$ cat src/rtl/stroke_pkg.sv
// Shared constants, state encoding and address helper for the stroke rasterizer.
package stroke_pkg;

    localparam int H_RES     = 640;
    localparam int V_RES     = 480;
    localparam int FB_DEPTH  = H_RES * V_RES;
    localparam int COORD_W   = 10;
    localparam int FB_ADDR_W = 19;
    localparam int DELTA_W   = 12;

    typedef enum logic [1:0] {
        IDLE  = 2'd0,
        INIT  = 2'd1,
        STEP  = 2'd2,
        CLEAR = 2'd3
    } state_t;

    localparam logic PEN_DRAW  = 1'b1;
    localparam logic PEN_ERASE = 1'b0;

    typedef logic [COORD_W-1:0] coord_t;

    typedef struct packed {
        coord_t x;
        coord_t y;
    } point_t;

    // 640*y built from two shifts so no multiplier is inferred.
    function automatic logic [FB_ADDR_W-1:0] pixel_addr(input coord_t x, input coord_t y);
        return FB_ADDR_W'(x) + (FB_ADDR_W'(y) << 9) + (FB_ADDR_W'(y) << 7);
    endfunction

endpackage

$ cat src/rtl/line_stepper.sv
// Bresenham core: emits one pixel per cycle, the first one in the same cycle as load,
// so the caller can register it straight into the framebuffer write port.
module line_stepper
    import stroke_pkg::*;
(
    input  logic   clk,
    input  logic   rst,
    input  logic   load,
    input  coord_t x0,
    input  coord_t y0,
    input  coord_t x1,
    input  coord_t y1,
    output coord_t cur_x,
    output coord_t cur_y,
    output logic   pixel_valid,
    output logic   done
);

    typedef logic signed [DELTA_W-1:0] delta_t;

    coord_t x_reg, y_reg, tx_reg, ty_reg;
    delta_t dx_reg, dy_reg, err_reg;
    logic   sx_reg, sy_reg, active_reg;

    delta_t ld_dx, ld_dy, c_dx, c_dy, c_err, e2, err_next;
    coord_t tx, ty, x_next, y_next;
    logic   sx, sy, at_end;

    always_comb begin
        ld_dx = $signed({2'b00, x1}) - $signed({2'b00, x0});
        ld_dy = $signed({2'b00, y1}) - $signed({2'b00, y0});

        // On load the working values come straight from the inputs, otherwise from state.
        sx    = load ? ld_dx[DELTA_W-1] : sx_reg;
        sy    = load ? ld_dy[DELTA_W-1] : sy_reg;
        c_dx  = load ? (ld_dx[DELTA_W-1] ? -ld_dx : ld_dx) : dx_reg;
        c_dy  = load ? (ld_dy[DELTA_W-1] ? -ld_dy : ld_dy) : dy_reg;
        c_err = load ? (c_dx - c_dy) : err_reg;
        cur_x = load ? x0 : x_reg;
        cur_y = load ? y0 : y_reg;
        tx    = load ? x1 : tx_reg;
        ty    = load ? y1 : ty_reg;

        at_end   = (cur_x == tx) && (cur_y == ty);
        e2       = c_err <<< 1;
        err_next = c_err;
        x_next   = cur_x;
        y_next   = cur_y;
        if (e2 > -c_dy) begin
            err_next = err_next - c_dy;
            x_next   = sx ? cur_x - COORD_W'(1) : cur_x + COORD_W'(1);
        end
        if (e2 < c_dx) begin
            err_next = err_next + c_dx;
            y_next   = sy ? cur_y - COORD_W'(1) : cur_y + COORD_W'(1);
        end

        pixel_valid = load | active_reg;
        done        = pixel_valid & at_end;
    end

    always_ff @(posedge clk) begin
        if (rst) begin
            active_reg <= 1'b0;
            x_reg      <= '0;
            y_reg      <= '0;
            tx_reg     <= '0;
            ty_reg     <= '0;
            dx_reg     <= '0;
            dy_reg     <= '0;
            err_reg    <= '0;
            sx_reg     <= 1'b0;
            sy_reg     <= 1'b0;
        end else begin
            if (pixel_valid) begin
                x_reg      <= x_next;
                y_reg      <= y_next;
                err_reg    <= err_next;
                active_reg <= !at_end;
            end
            if (load) begin
                tx_reg <= x1;
                ty_reg <= y1;
                dx_reg <= c_dx;
                dy_reg <= c_dy;
                sx_reg <= sx;
                sy_reg <= sy;
            end
        end
    end

endmodule

$ cat src/rtl/stroke_rasterizer.sv
// Mouse-driven pen: joins cursor positions with Bresenham lines into the 1-bit canvas.
// Define CLEAR_SCREEN_EN to let a middle-button press wipe the whole canvas.
module stroke_rasterizer
    import stroke_pkg::*;
#(
    parameter int H_RES  = 640,
    parameter int V_RES  = 480,
    parameter int ADDR_W = 19
) (
    input  logic                clk,
    input  logic                rst,
    input  logic [9:0]          mouse_x,
    input  logic [9:0]          mouse_y,
    input  logic                mouse_left,
    input  logic                mouse_right,
    input  logic                mouse_middle,
    output logic [ADDR_W-1:0]   write_addr,
    output logic                write_enable,
    output logic                write_data,
    output logic                busy
);

    state_t            state_reg, state_next;
    point_t            last_reg, last_next;
    point_t            pend_start_reg, pend_start_next, pend_end_reg, pend_end_next;
    point_t            start_reg, start_next, end_reg, end_next;
    logic              pend_valid_reg, pend_valid_next;
    logic              colour_reg, colour_next;
    logic              last_pix_reg, last_pix_next;
    logic              we_reg, we_next, data_reg, data_next;
    logic [ADDR_W-1:0] addr_reg, addr_next;
    logic              pen_prev_reg;

    point_t pos, req_start;
    logic   pen_down, rise, req, load;
    coord_t step_x, step_y;
    logic   step_valid, step_done;

`ifdef CLEAR_SCREEN_EN
    logic mid_prev_reg;
    logic mid_rise;
    assign mid_rise = mouse_middle & ~mid_prev_reg;
`else
    logic unused_middle;
    assign unused_middle = mouse_middle;
`endif

    always_comb begin
        pos.x     = (mouse_x > COORD_W'(H_RES - 1)) ? COORD_W'(H_RES - 1) : mouse_x;
        pos.y     = (mouse_y > COORD_W'(V_RES - 1)) ? COORD_W'(V_RES - 1) : mouse_y;
        pen_down  = mouse_left | mouse_right;
        rise      = pen_down & ~pen_prev_reg;
        req       = pen_down & (rise | (pos != last_reg));
        req_start = rise ? pos : last_reg;
    end

    line_stepper u_stepper (
        .clk         (clk),
        .rst         (rst),
        .load        (load),
        .x0          (start_reg.x),
        .y0          (start_reg.y),
        .x1          (end_reg.x),
        .y1          (end_reg.y),
        .cur_x       (step_x),
        .cur_y       (step_y),
        .pixel_valid (step_valid),
        .done        (step_done)
    );

    always_comb begin
        state_next      = state_reg;
        last_next       = last_reg;
        pend_valid_next = pend_valid_reg;
        pend_start_next = pend_start_reg;
        pend_end_next   = pend_end_reg;
        start_next      = start_reg;
        end_next        = end_reg;
        colour_next     = colour_reg;
        last_pix_next   = last_pix_reg;
        we_next         = 1'b0;
        addr_next       = addr_reg;
        data_next       = data_reg;
        load            = 1'b0;

        case (state_reg)
            IDLE: begin
`ifdef CLEAR_SCREEN_EN
                if (mid_rise) begin
                    state_next = CLEAR;
                    we_next    = 1'b1;
                    addr_next  = '0;
                    data_next  = PEN_ERASE;
                end else
`endif
                if (req) begin
                    state_next      = INIT;
                    start_next      = req_start;
                    end_next        = pos;
                    last_next       = pos;
                    colour_next     = mouse_left ? PEN_DRAW : PEN_ERASE;
                    pend_valid_next = 1'b0;
                end
            end

            INIT, STEP: begin
                // Newest request overwrites the pending one but keeps its start so
                // skipped intermediate positions leave no gap.
                if (!pen_down) begin
                    pend_valid_next = 1'b0;
                end else if (req) begin
                    pend_valid_next = 1'b1;
                    pend_start_next = rise ? pos : (pend_valid_reg ? pend_start_reg : last_reg);
                    pend_end_next   = pos;
                    last_next       = pos;
                end

                if (state_reg == INIT) begin
                    load          = 1'b1;
                    state_next    = STEP;
                    we_next       = step_valid;
                    addr_next     = ADDR_W'(pixel_addr(step_x, step_y));
                    data_next     = colour_reg;
                    last_pix_next = step_done;
                end else if (last_pix_reg) begin
                    last_pix_next = 1'b0;
                    if (pend_valid_next) begin
                        state_next      = INIT;
                        start_next      = pend_start_next;
                        end_next        = pend_end_next;
                        colour_next     = mouse_left ? PEN_DRAW : PEN_ERASE;
                        pend_valid_next = 1'b0;
                    end else begin
                        state_next = IDLE;
                    end
                end else begin
                    we_next       = step_valid;
                    addr_next     = ADDR_W'(pixel_addr(step_x, step_y));
                    last_pix_next = step_done;
                end
            end

`ifdef CLEAR_SCREEN_EN
            CLEAR: begin
                pend_valid_next = 1'b0;
                we_next         = 1'b1;
                data_next       = PEN_ERASE;
                if (addr_reg == ADDR_W'(H_RES * V_RES - 1)) begin
                    state_next = IDLE;
                    we_next    = 1'b0;
                    last_next  = '0;
                end else begin
                    addr_next = addr_reg + 1'b1;
                end
            end
`endif

            default: state_next = IDLE;
        endcase
    end

    always_ff @(posedge clk) begin
        if (rst) begin
            state_reg      <= IDLE;
            last_reg       <= '0;
            pend_valid_reg <= 1'b0;
            pend_start_reg <= '0;
            pend_end_reg   <= '0;
            start_reg      <= '0;
            end_reg        <= '0;
            colour_reg     <= PEN_ERASE;
            last_pix_reg   <= 1'b0;
            we_reg         <= 1'b0;
            addr_reg       <= '0;
            data_reg       <= 1'b0;
            pen_prev_reg   <= 1'b0;
`ifdef CLEAR_SCREEN_EN
            mid_prev_reg   <= 1'b0;
`endif
        end else begin
            state_reg      <= state_next;
            last_reg       <= last_next;
            pend_valid_reg <= pend_valid_next;
            pend_start_reg <= pend_start_next;
            pend_end_reg   <= pend_end_next;
            start_reg      <= start_next;
            end_reg        <= end_next;
            colour_reg     <= colour_next;
            last_pix_reg   <= last_pix_next;
            we_reg         <= we_next;
            addr_reg       <= addr_next;
            data_reg       <= data_next;
            pen_prev_reg   <= pen_down;
`ifdef CLEAR_SCREEN_EN
            mid_prev_reg   <= mouse_middle;
`endif
        end
    end

    assign write_enable = we_reg;
    assign write_addr   = addr_reg;
    assign write_data   = data_reg;
    assign busy         = (state_reg != IDLE);

endmodule
$ cat config.mk
export PLATFORM = ihp-sg13g2
export DESIGN_NAME = stroke_rasterizer
export DESIGN_NICKNAME = d
export VERILOG_FILES = /design/src/rtl/stroke_pkg.sv /design/src/rtl/line_stepper.sv /design/src/rtl/stroke_rasterizer.sv
export SDC_FILE = /design/constraint.sdc
export NUM_CORES = 1
export LEC_CHECK = 0
export ABC_AREA = 1
export ABC_CLOCK_PERIOD_IN_PS = 4700
export BUFFER_PORTS_ARGS = -buffer_cell sg13g2_buf_4
export CAP_MARGIN = 20
export CORE_MARGIN = 35
export CORE_UTILIZATION = 61
export DETAILED_ROUTE_END_ITERATION = 12
export PLACE_DENSITY = 0.8
export SETUP_SLACK_MARGIN = 0.02
export SYNTH_ARGS = -nofsm -noshare
export SYNTH_HDL_FRONTEND = slang
export SYNTH_SLANG_ARGS = --single-unit
$ cat constraint.sdc
create_clock -name clk -period 4.7 [get_ports clk]
set_clock_uncertainty 0.2 [all_clocks]
set_input_delay 0.705 -clock clk [delete_from_list [all_inputs] [get_ports clk]]
set_output_delay 0.705 -clock clk [all_outputs]
set_load 0.05 [all_outputs]
==> results.py, run 1 <==
metrics = {
    "outcome": {
        "violations": "negative setup slack",
        "status": "complete, but fails checks",
    },
    "sta": {
        "finalCritPeriodShare_pct": 101,
        "slew_violations": 0,
        "relSlewSlack_pct": 75.7,
        "period_needed_ns": 4.73,
        "fmax_ghz": 0.211,
        "timing.final.ws_setup_ns": -0.0318,
        "tightestPinTransition_ns": 0.608,
        "drv_fanout": 0,
        "fin_tns_setup_ns": -0.0404,
        "rsz0062_at_grt": "yes",
        "setup_violations": 2,
        "hold_viol": 0,
    },
    "finish": {
        "area_growth_pct": 15.8,
        "fin_nets": 2377,
        "antennaDiodeCount": 0,
        "nFillCells": 1989,
        "final_layout_size_suffix_gt1_share_pct": 7.86,
    },
    "logic_synthesis": {
        "ys_seq_area_share_pct": 38.7,
        "synth_area_leader_cell": "dfrbpq_1",
        "ys.flop_type": "dfrbpq_1",
        "synth_top_area_share_pct": 38.7,
        "yosys_warnings": 1,
        "synth_area_mm2": 0.0258,
        "netlist_instances": 1995,
        "ys_top_cells_by_area": "dfrbpq_1 (39%), nand2_1 (9.4%), nor2_1 (6.3%)",
        "ys_types": 35,
        "ys_seq_elements": 204,
        "syn-mean-instance-area_um2": 13.0,
    },
    "placed_design": {
        "place_hpwl_mm": 44.2,
        "io_buffers": 45,
        "gp_congestion": 0.499,
    },
    "floorplan": {
        "n_tap_cell": 0,
        "dieArea_mm2": 0.0761,
        "die_x_um": 276,
        "die_h_um": 276,
        "num_rows": 53,
        "core_area_mm2": 0.0412,
        "start_util_pct": 62.8,
        "pin_count": 47,
    },
    "cts": {
        "cts_root_buffer": "buf_8",
        "htreeDepth": 2,
        "clk_path_buf_depth": 3,
        "cts_buffers": 31,
        "clock_latency_ns": 0.31,
        "cts_tree": "done",
        "clkTransAtPathRegs_ns": 0.03,
        "clock_sinks": 204,
    },
    "setup_path": {
        "max_stage_delay_ns": 0.20,
        "end_kind": "register",
        "required_ns": 4.69,
        "startpoint_type": "register",
        "cpMostUsedCell": "nand2_2",
        "path_class": "register to register",
        "slowest_stage": "dfrbpq_2",
        "critPathArrivalTime_ns": 4.72,
        "worstPathBufferInverterCount": 5,
        "worstPathMaxFanout": 8,
        "path_delay_family": "simple AND/OR/NAND/NOR gates",
    },
    "power_and_ir_drop": {
        "power_density_mw_per_mm2": 339,
        "comb_power_share_pct": 56.0,
        "power_frac_clock_pct": 14.5,
        "p_switching_mw": 4.18,
        "intPower_mw": 5.98,
        "leakage_nw": 858,
        "seqPwrFrac_pct": 29.6,
        "switching_share_pct": 41.1,
        "power_mw": 10.2,
        "peakVddDrop_uv": 18000,
    },
    "global_route": {
        "grt_first_pass_wirelength_mm": 86.9,
        "grt_pass1_vias": 13438,
        "grtUsageTotal_pct": 9.32,
        "antenna_found_initial": 0,
        "overflow": 0,
        "grt_max_degree": 9,
    },
    "drt": {
        "wl_metal2_mm": 28.9,
        "viasPerCell": 6.00,
        "wl_per_cell_um": 23.9,
        "ant_nets": 0,
        "finalWirelength_mm": 56.3,
        "vias": 14116,
        "drt_iter0_markers": 1004,
        "wl_metal3_mm": 23.4,
        "dr.pass1.iters": 5,
        "metal4_length_mm": 3.98,
        "drcViolationCount": 0,
    },
    "job": {
        "cap_violations": 0,
    },
    "worst_hold_path": {
        "hp-class": "register to register",
    },
}
## tightest hold or removal path, cell delays in order (launching register included)
cell	delay (ns)
dfrbpq_1	0.18
o21ai_1	0.04
nor2_1	0.03
## cell usage after synthesis, types with 5 or more instances
cell type,instances
nand2_1,334
nor2_1,226
dfrbpq_1,204
inv_1,204
a21oi_1,172
o21ai_1,169
buf_1,130
xnor2_1,103
nand3_1,77
a221oi_1,71
nand2_2,55
nand2b_1,42
xor2_1,40
a22oi_1,33
a21o_1,23
nor2b_1,22
and2_1,17
buf_2,9
nand4_1,9
nand3b_1,8
a21oi_2,6
and3_1,6
inv_2,6
nor3_1,5
## per-layer routing
layer / global-route usage [%] / up-vias / share of wire (%)
Metal1: - / 7171 / -
Metal2: 23.5 / 6334 / 51
Metal3: 14.2 / 611 / 42
Metal4: 0.571 / 0 / 7.1
Metal5: 0 / - / 0
## power groups by stage
stage	sequential [mW]	combinational, mW	clock [mW]
after floorplan	3.05	4.10	0
after global placement	3.01	5.13	0
after detailed placement	3.02	5.28	0
after CTS	3.00	5.35	1.47
after global routing	3.03	6.30	1.53
final	3.01	5.69	1.47
## final timing paths
kind                                   startpoint                    end  slack, ns  cells past startpoint
worst max-delay path                 start_reg[0]  u_stepper.err_reg[10]      -0.03                     62
worst min-delay path            pend_start_reg[9]      pend_start_reg[9]       0.08                      2
worst max register to register       start_reg[0]  u_stepper.err_reg[10]      -0.03                     62
worst min register to register  pend_start_reg[9]      pend_start_reg[9]       0.08                      2
## placed cells by master (no fill, tap or decap)
cell type and n:
nand2_1 323, nor2_1 223, buf_1 217, tiehi 204
inv_1 203, dfrbpq_1 200, o21ai_1 169, a21oi_1 169
xnor2_1 103, nand3_1 77, a221oi_1 71, nand2_2 66
buf_4 46, nand2b_1 42, xor2_1 40, a22oi_1 33
buf_16 28, a21o_1 23, nor2b_1 22, and2_1 15
nand4_1 9, a21oi_2 9, nand3b_1 8, nor2_2 7
inv_4 6, inv_2 6, and3_1 6, nor3_1 5
buf_8 5, nor4_1 4, dfrbpq_2 4, and2_2 2
nor2b_2 2, buf_2 2, nand2b_2 1, nor3_2 1
or2_1 1, mux2_1 1
## cell families (layout without fill, tap and decap cells)
group | after synthesis | count (layout) | synth area share (%)
buffers and inverters | 358 | 513 | 8.98
xor gates and xnor gates | 143 | 143 | 8.03
AOI/OAI and AO/OA | 474 | 474 | 18.8
muxes | 1 | 1 | 0.0702
DFF | 204 | 204 | 38.7
other | 1 | 204 | 0.0281
and+or+nand+nor | 814 | 814 | 25.4
## final cells by class
class                           instances  area (µm²)  share of cell area [%]
Multi-Input combinational cell       1432       13600                    45.4
Sequential cell                       204       10000                    33.4
Timing Repair Buffer                  265        2260                    7.55
Tie cell                              204        1480                    4.94
Clock buffer                           33        1390                    4.64
Inverter                              214        1200                    4.02
Clock inverter                          1        10.9                  0.0364
## per-stage QoR
stage / cells / setup WS (ns) / util, % / hold WS [ns] / area (µm²)
after floorplan: 2198 / 0.471 / - / 0.0565 / 27300
after global placement: 2264 / 0.0793 / 68.1 / 0.0658 / 28000
after detailed placement: 2264 / -0.101 / 68.1 / 0.0706 / 28000
after CTS: 2308 / 0.0351 / 71.7 / 0.0786 / 29500
after global routing: 2353 / -0.447 / 72.7 / 0.0932 / 29900
final: 2353 / -0.0318 / 72.7 / 0.0826 / 29900
## what timing repair did
action | in CTS | in global routing
setup buffers | 10 | 45
endpoints found under the setup margin | 2 | 6
pin swaps | 6 | 30
hold buffers | 0 | 0
resized for setup | 2 | 26
No activity file was read; power rests on OpenSTA's default activity.
==> inputs of run 2 (changes only) <==
- ABC_CLOCK_PERIOD_IN_PS: 4700 -> 4200
- CORE_UTILIZATION: 61 -> 57
- PLACE_DENSITY: 0.8 -> 0.79
- RECOVER_POWER: default -> 50
- clock period: 4.7 -> 4.2 ns (I/O delays scaled with it)
==> run 2 against run 1 <==
Compared with the run above:
- the run still ends with negative setup slack unresolved
- core utilization is 2.3 points lower
- critical path type unchanged
- cell count grew 7.0%
- clock power up 11%
- maximum frequency rose by 0.83%
==> results.py, run 2 (synthesis results as in run 1) <==
metrics = {
    "global_route": {
        "grt_pass1_vias": 14127,
        "grtUsageTotal_pct": 9.28,
        "overflow": 0,
        "antenna_found_initial": 0,
        "grt_first_pass_wirelength_mm": 91.2,
        "grt_max_degree": 9,
    },
    "power_and_ir_drop": {
        "p_switching_mw": 4.95,
        "intPower_mw": 7.31,
        "comb_power_share_pct": 59.3,
        "leakage_nw": 971,
        "switching_share_pct": 40.4,
        "peakVddDrop_uv": 19400,
        "power_frac_clock_pct": 13.3,
        "power_density_mw_per_mm2": 394,
        "seqPwrFrac_pct": 27.4,
    },
    "drt": {
        "drcViolationCount": 0,
        "finalWirelength_mm": 58.6,
        "dr.pass1.iters": 5,
        "wl_per_cell_um": 23.3,
        "viasPerCell": 5.87,
        "ant_nets": 0,
        "drt_iter0_markers": 1102,
        "vias": 14791,
    },
    "cts": {
        "cts_root_buffer": "buf_8",
        "cts_buffers": 31,
        "htreeDepth": 2,
        "clkTransAtPathRegs_ns": 0.03,
        "hold_buffers": 0,
        "cts_tree": "done",
        "clk_path_buf_depth": 3,
        "clock_latency_ns": 0.31,
        "clock_sinks": 204,
    },
    "floorplan": {
        "num_rows": 55,
        "die_x_um": 283,
        "core_area_mm2": 0.0442,
        "pin_count": 47,
        "n_tap_cell": 0,
        "die_h_um": 283,
        "start_util_pct": 58.5,
        "dieArea_mm2": 0.0801,
    },
    "setup_path": {
        "path_delay_family": "simple AND/OR/NAND/NOR gates",
        "critPathArrivalTime_ns": 4.68,
        "crit_path_start": "start_reg[11]",
        "path_depth": 54,
        "slowest_stage": "dfrbpq_2",
        "startpoint_type": "register",
        "end_kind": "register",
        "worstPathMaxFanout": 4,
        "r2r_start": "start_reg[11]",
        "endpoint": "u_stepper.err_reg[10]",
        "required_ns": 4.19,
        "path_class": "register to register",
        "rr_worst_depth": 54,
        "worstPathBufferInverterCount": 21,
        "max_stage_delay_ns": 0.19,
        "r2r_setup_slack_ns": -0.49,
        "cpMostUsedCell": "buf_1",
        "r2r_end": "u_stepper.err_reg[10]",
    },
    "placed_design": {
        "gp_congestion": 0.501,
        "io_buffers": 45,
        "dpl_cell_area_mm2": 0.0291,
        "place_hpwl_mm": 46.2,
        "place_inst": 2409,
    },
    "worst_hold_path": {
        "min_path_cells": 2,
        "hp-class": "register to register",
    },
    "sta": {
        "fmax_ghz": 0.213,
        "setup_violations": 21,
        "drv_fanout": 0,
        "rsz0062_at_grt": "yes",
        "finalCritPeriodShare_pct": 112,
        "slew_violations": 0,
        "period_needed_ns": 4.69,
        "timing.final.ws_setup_ns": -0.493,
        "hold_viol": 0,
        "relSlewSlack_pct": 75.2,
        "tightestPinTransition_ns": 0.621,
    },
    "finish": {
        "final_common_cell": "buf_1",
        "final_cell_mix": "buf_1 (380), nand2_1 (327), nor2_1 (222), tiehi (204), inv_1 (202)",
        "fin_cells": 2518,
        "fin_area_mm2": 0.0311,
        "antennaDiodeCount": 0,
        "fin_nets": 2542,
        "area_growth_pct": 20.5,
        "final_layout_size_suffix_gt1_share_pct": 7.35,
    },
    "outcome": {
        "violations": "negative setup slack",
        "status": "complete, but fails checks",
    },
    "job": {
        "cap_violations": 0,
    },
}
run 2: layout make-up:
| type | count | area [µm²] |
|---|---|---|
| sequential | 204 | 10000 |
| tie | 204 | 1480 |
| clock inverter | 1 | 10.9 |
| fill | 2234 | 13100 |
| multi-input combinational | 1432 | 13600 |
| clock buffer | 33 | 1390 |
| inverter | 214 | 1200 |
| timing repair buffer | 430 | 3470 |
run 2: worst min path at each step:
| stage | from | endpoint | slack (ns) |
|---|---|---|---|
| after detailed placement | pend_start_reg[9] | pend_start_reg[9] | 0.08 |
| after floorplan | pend_start_reg[9] | pend_start_reg[9] | 0.06 |
| final | pend_start_reg[9] | pend_start_reg[9] | 0.09 |
| after CTS | pend_start_reg[9] | pend_start_reg[9] | 0.09 |
| after global placement | pend_start_reg[9] | pend_start_reg[9] | 0.07 |
| after global routing | pend_end_reg[9] | pend_end_reg[9] | 0.1 |
run 2: what timing repair did:
action | in CTS | in global routing
setup buffers | 93 | 18
gates resized for setup | 25 | 27
endpoints found under the setup margin | 5 | 31
pin swaps | 21 | 22
run 2: metal layers:
metal   GRT usage (%)  routed length, µm
Metal5              0                 52
Metal4          0.777               4550
Metal3           13.7              23800
Metal2           23.7              30200
run 2: worst register-to-register path: cells and delay by family, from the launching register on:
family | cells | stage delay (ns)
AOI/OAI and AO/OA | 4 | 0.59
DFF | 1 | 0.19
buffers and inverters | 21 | 1.41
xor gates and xnor gates | 3 | 0.37
and+or+nand+nor | 26 | 1.80
run 2: power groups by stage:
| stage | Sequential (mW) | Clock [mW] | Combinational [mW] |
|---|---|---|---|
| after detailed placement | 3.38 | 0 | 6.47 |
| after global routing | 3.39 | 1.70 | 8.07 |
| after CTS | 3.36 | 1.64 | 6.94 |
| final | 3.36 | 1.63 | 7.27 |
| after global placement | 3.37 | 0 | 6.24 |
| after floorplan | 3.42 | 0 | 4.61 |
run 2: through the flow:
stage	setup slack (ns)	hold WS [ns]	utilization [%]	setup TNS, ns	power [mW]
floorplan	0.0210	0.0565	-	0	8.03
CTS	-0.254	0.0878	70.4	-1.06	11.9
global route	-0.880	0.0996	70.5	-15.74	13.2
detailed placement	-0.343	0.0799	65.9	-1.03	9.85
global placement	-0.119	0.0653	65.9	-0.228	9.61
finish	-0.493	0.0940	70.5	-7.18	12.3
==> inputs of run 3 (changes only) <==
- ABC_AREA: 1 -> 0
- CORE_UTILIZATION: 57 -> 58
==> run 3 against run 2 <==
Compared with the run above:
- core utilization fell by 0.24 points
- routed wire length is 25% higher
- flip-flop and latch count did not move
- non-clock buffer count is 314 higher
- largest power group unchanged
- design area is 21% higher
- largest cell class unchanged
- the run still ends with negative setup slack unresolved
- area after synthesis is 23% higher
- power fell by 15%
==> results.py, run 3 <==
metrics = {
    "cts": {
        "clk_path_buf_depth": 3,
        "cts_root_buffer": "buf_8",
        "htreeDepth": 2,
        "clock_latency_ns": 0.31,
        "cts_buffers": 31,
        "cts_tree": "done",
        "hold_buffers": 0,
        "clkTransAtPathRegs_ns": 0.03,
        "clock_sinks": 204,
    },
    "setup_path": {
        "worstPathMaxFanout": 8,
        "slowest_stage": "nand4_1",
        "max_stage_delay_ns": 0.26,
        "required_ns": 4.19,
        "crit_path_start": "start_reg[1]",
        "path_class": "register to register",
        "critPathArrivalTime_ns": 4.76,
        "startpoint_type": "register",
        "end_kind": "register",
        "r2r_start": "start_reg[1]",
    },
    "logic_synthesis": {
        "syn-mean-instance-area_um2": 12.7,
        "yosys_warnings": 1,
        "ys_top_cells_by_area": "dfrbpq_1 (32%), nor2_1 (7.9%), a21oi_1 (6.8%)",
        "synthTopCellsByCount": "nor2_1 (343), nand2_1 (281), buf_1 (242), a21oi_1 (239), dfrbpq_1 (204)",
        "synth_area_leader_cell": "dfrbpq_1",
        "netlist_instances": 2503,
        "ys_types": 40,
        "synth_area_mm2": 0.0317,
        "ys_seq_area_share_pct": 31.5,
        "ys.flop_type": "dfrbpq_1",
        "ys_seq_elements": 204,
        "synth_top_area_share_pct": 31.5,
        "synth.most_common_cell": "nor2_1",
    },
    "finish": {
        "final_common_cell": "buf_1",
        "final_layout_size_suffix_gt1_share_pct": 5.97,
        "final_cell_mix": "buf_1 (661), nor2_1 (341), nand2_1 (274), a21oi_1 (223), tiehi (204)",
        "area_growth_pct": 19.2,
        "antennaDiodeCount": 0,
        "fin_util_pct": 70.2,
        "fin_nets": 3172,
    },
    "global_route": {
        "grt_pass1_vias": 17914,
        "grt_first_pass_wirelength_mm": 114,
        "antenna_found_initial": 0,
        "grt_max_degree": 9,
        "grtUsageTotal_pct": 9.84,
        "overflow": 0,
    },
    "power_and_ir_drop": {
        "p_switching_mw": 3.88,
        "power_density_mw_per_mm2": 275,
        "comb_power_share_pct": 54.1,
        "seqPwrFrac_pct": 29.9,
        "switching_share_pct": 37.4,
        "leakage_nw": 1200,
        "peakVddDrop_uv": 6760,
        "power_frac_clock_pct": 16.0,
        "power_mw": 10.4,
        "intPower_mw": 6.51,
    },
    "floorplan": {
        "core_area_mm2": 0.0538,
        "dieArea_mm2": 0.0923,
        "die_h_um": 304,
        "pin_count": 47,
        "num_rows": 61,
        "n_tap_cell": 0,
        "die_x_um": 304,
        "start_util_pct": 58.9,
    },
    "placed_design": {
        "post-place-ws_ns": -0.575,
        "place_hpwl_mm": 58.0,
        "io_buffers": 45,
        "gp_congestion": 0.518,
    },
    "sta": {
        "drv_fanout": 0,
        "period_needed_ns": 4.77,
        "fmax_ghz": 0.209,
        "tightestPinTransition_ns": 0.508,
        "slew_violations": 0,
        "finalCritPeriodShare_pct": 114,
        "setup_violations": 10,
        "relSlewSlack_pct": 79.7,
        "fin_tns_setup_ns": -3.35,
        "hold_viol": 0,
        "timing.final.ws_setup_ns": -0.574,
        "whs_ns": 0.0717,
        "rsz0062_at_grt": "yes",
    },
    "drt": {
        "dr.pass1.iters": 5,
        "drcViolationCount": 0,
        "finalWirelength_mm": 73.1,
        "ant_nets": 0,
        "vias": 19291,
        "drt_iter0_markers": 1433,
        "viasPerCell": 6.13,
        "wl_per_cell_um": 23.2,
    },
    "worst_hold_path": {
        "hp-class": "register to register",
        "hold_start": "u_stepper.dx_reg[11]",
    },
    "job": {
        "cap_violations": 0,
    },
    "outcome": {
        "status": "complete, but fails checks",
        "violations": "negative setup slack",
    },
}
## run 3: cell types whose count changed in the layout (fill, tap and decap cells not counted), moves of 55 or more
cell / delta
inv_1: -158
nor2_1: +119
nor3_1: +103
a21oi_1: +55
buf_1: +281
and2_1: +60
## run 3: repair_timing
| item | CTS | global route |
|---|---|---|
| setup buffers | 27 | 38 |
| gates cloned | 0 | 0 |
| gates resized for setup | 26 | 66 |
| pin swaps | 50 | 81 |
| endpoints found under the setup margin | 16 | 25 |
| endpoints found under the hold margin | 0 | 0 |
## run 3: worst paths after layout
| path | endpoint | slack (ns) | cells after the start |
|---|---|---|---|
| worst min-delay path | u_stepper.dx_reg[11] | 0.07 | 1 |
| worst min register to register | u_stepper.dx_reg[11] | 0.07 | 1 |
| worst max-delay path | u_stepper.err_reg[9] | -0.57 | 29 |
| worst max register to register | u_stepper.err_reg[9] | -0.57 | 29 |
## run 3: power by group through the flow
stage	Sequential, mW	Combinational [mW]	Clock [mW]
after global routing	3.13	6.16	1.73
final	3.10	5.63	1.66
after floorplan	3.09	3.70	0
after CTS	3.10	5.26	1.66
after global placement	3.11	4.93	0
after detailed placement	3.12	5.12	0
## run 3: worst max-delay path: cells and delay by family, from the launching register on
kind,cells,cell delay [ns]
compound gates,14,2.18
simple gates,9,1.14
buf+inv,4,0.60
mux,2,0.33
flops,1,0.19
## run 3: metal layers
layer | wire length (µm) | global-route usage, %
Metal2 | 37400 | 25.5
Metal3 | 29800 | 14.6
Metal4 | 5780 | 0.389
Metal5 | 44 | 0
## run 3: final cells by class
| type | count | area (µm²) |
|---|---|---|
| multi-input combinational | 1914 | 18700 |
| sequential | 204 | 10000 |
| tie | 204 | 1480 |
| fill | 2695 | 16000 |
| clock inverter | 1 | 10.9 |
| timing repair buffer | 744 | 5890 |
| inverter | 48 | 279 |
| clock buffer | 33 | 1390 |
## run 3: logic make-up after synthesis
kind of cell,synth area share (%)
multiplexers,2.69
other,0.0229
flip-flops,31.5
buffers and inverters,9.92
XOR/XNOR,7.24
AO/OA/AOI/OAI,17.2
AND/OR/NAND/NOR,31.4
## run 3: through the flow
step / instances / area (µm²)
final: 3148 / 37800
after global routing: 3148 / 37800
after CTS: 3110 / 37400
after detailed placement: 3049 / 35700
after global placement: 3049 / 35700
after floorplan: 2706 / 33200
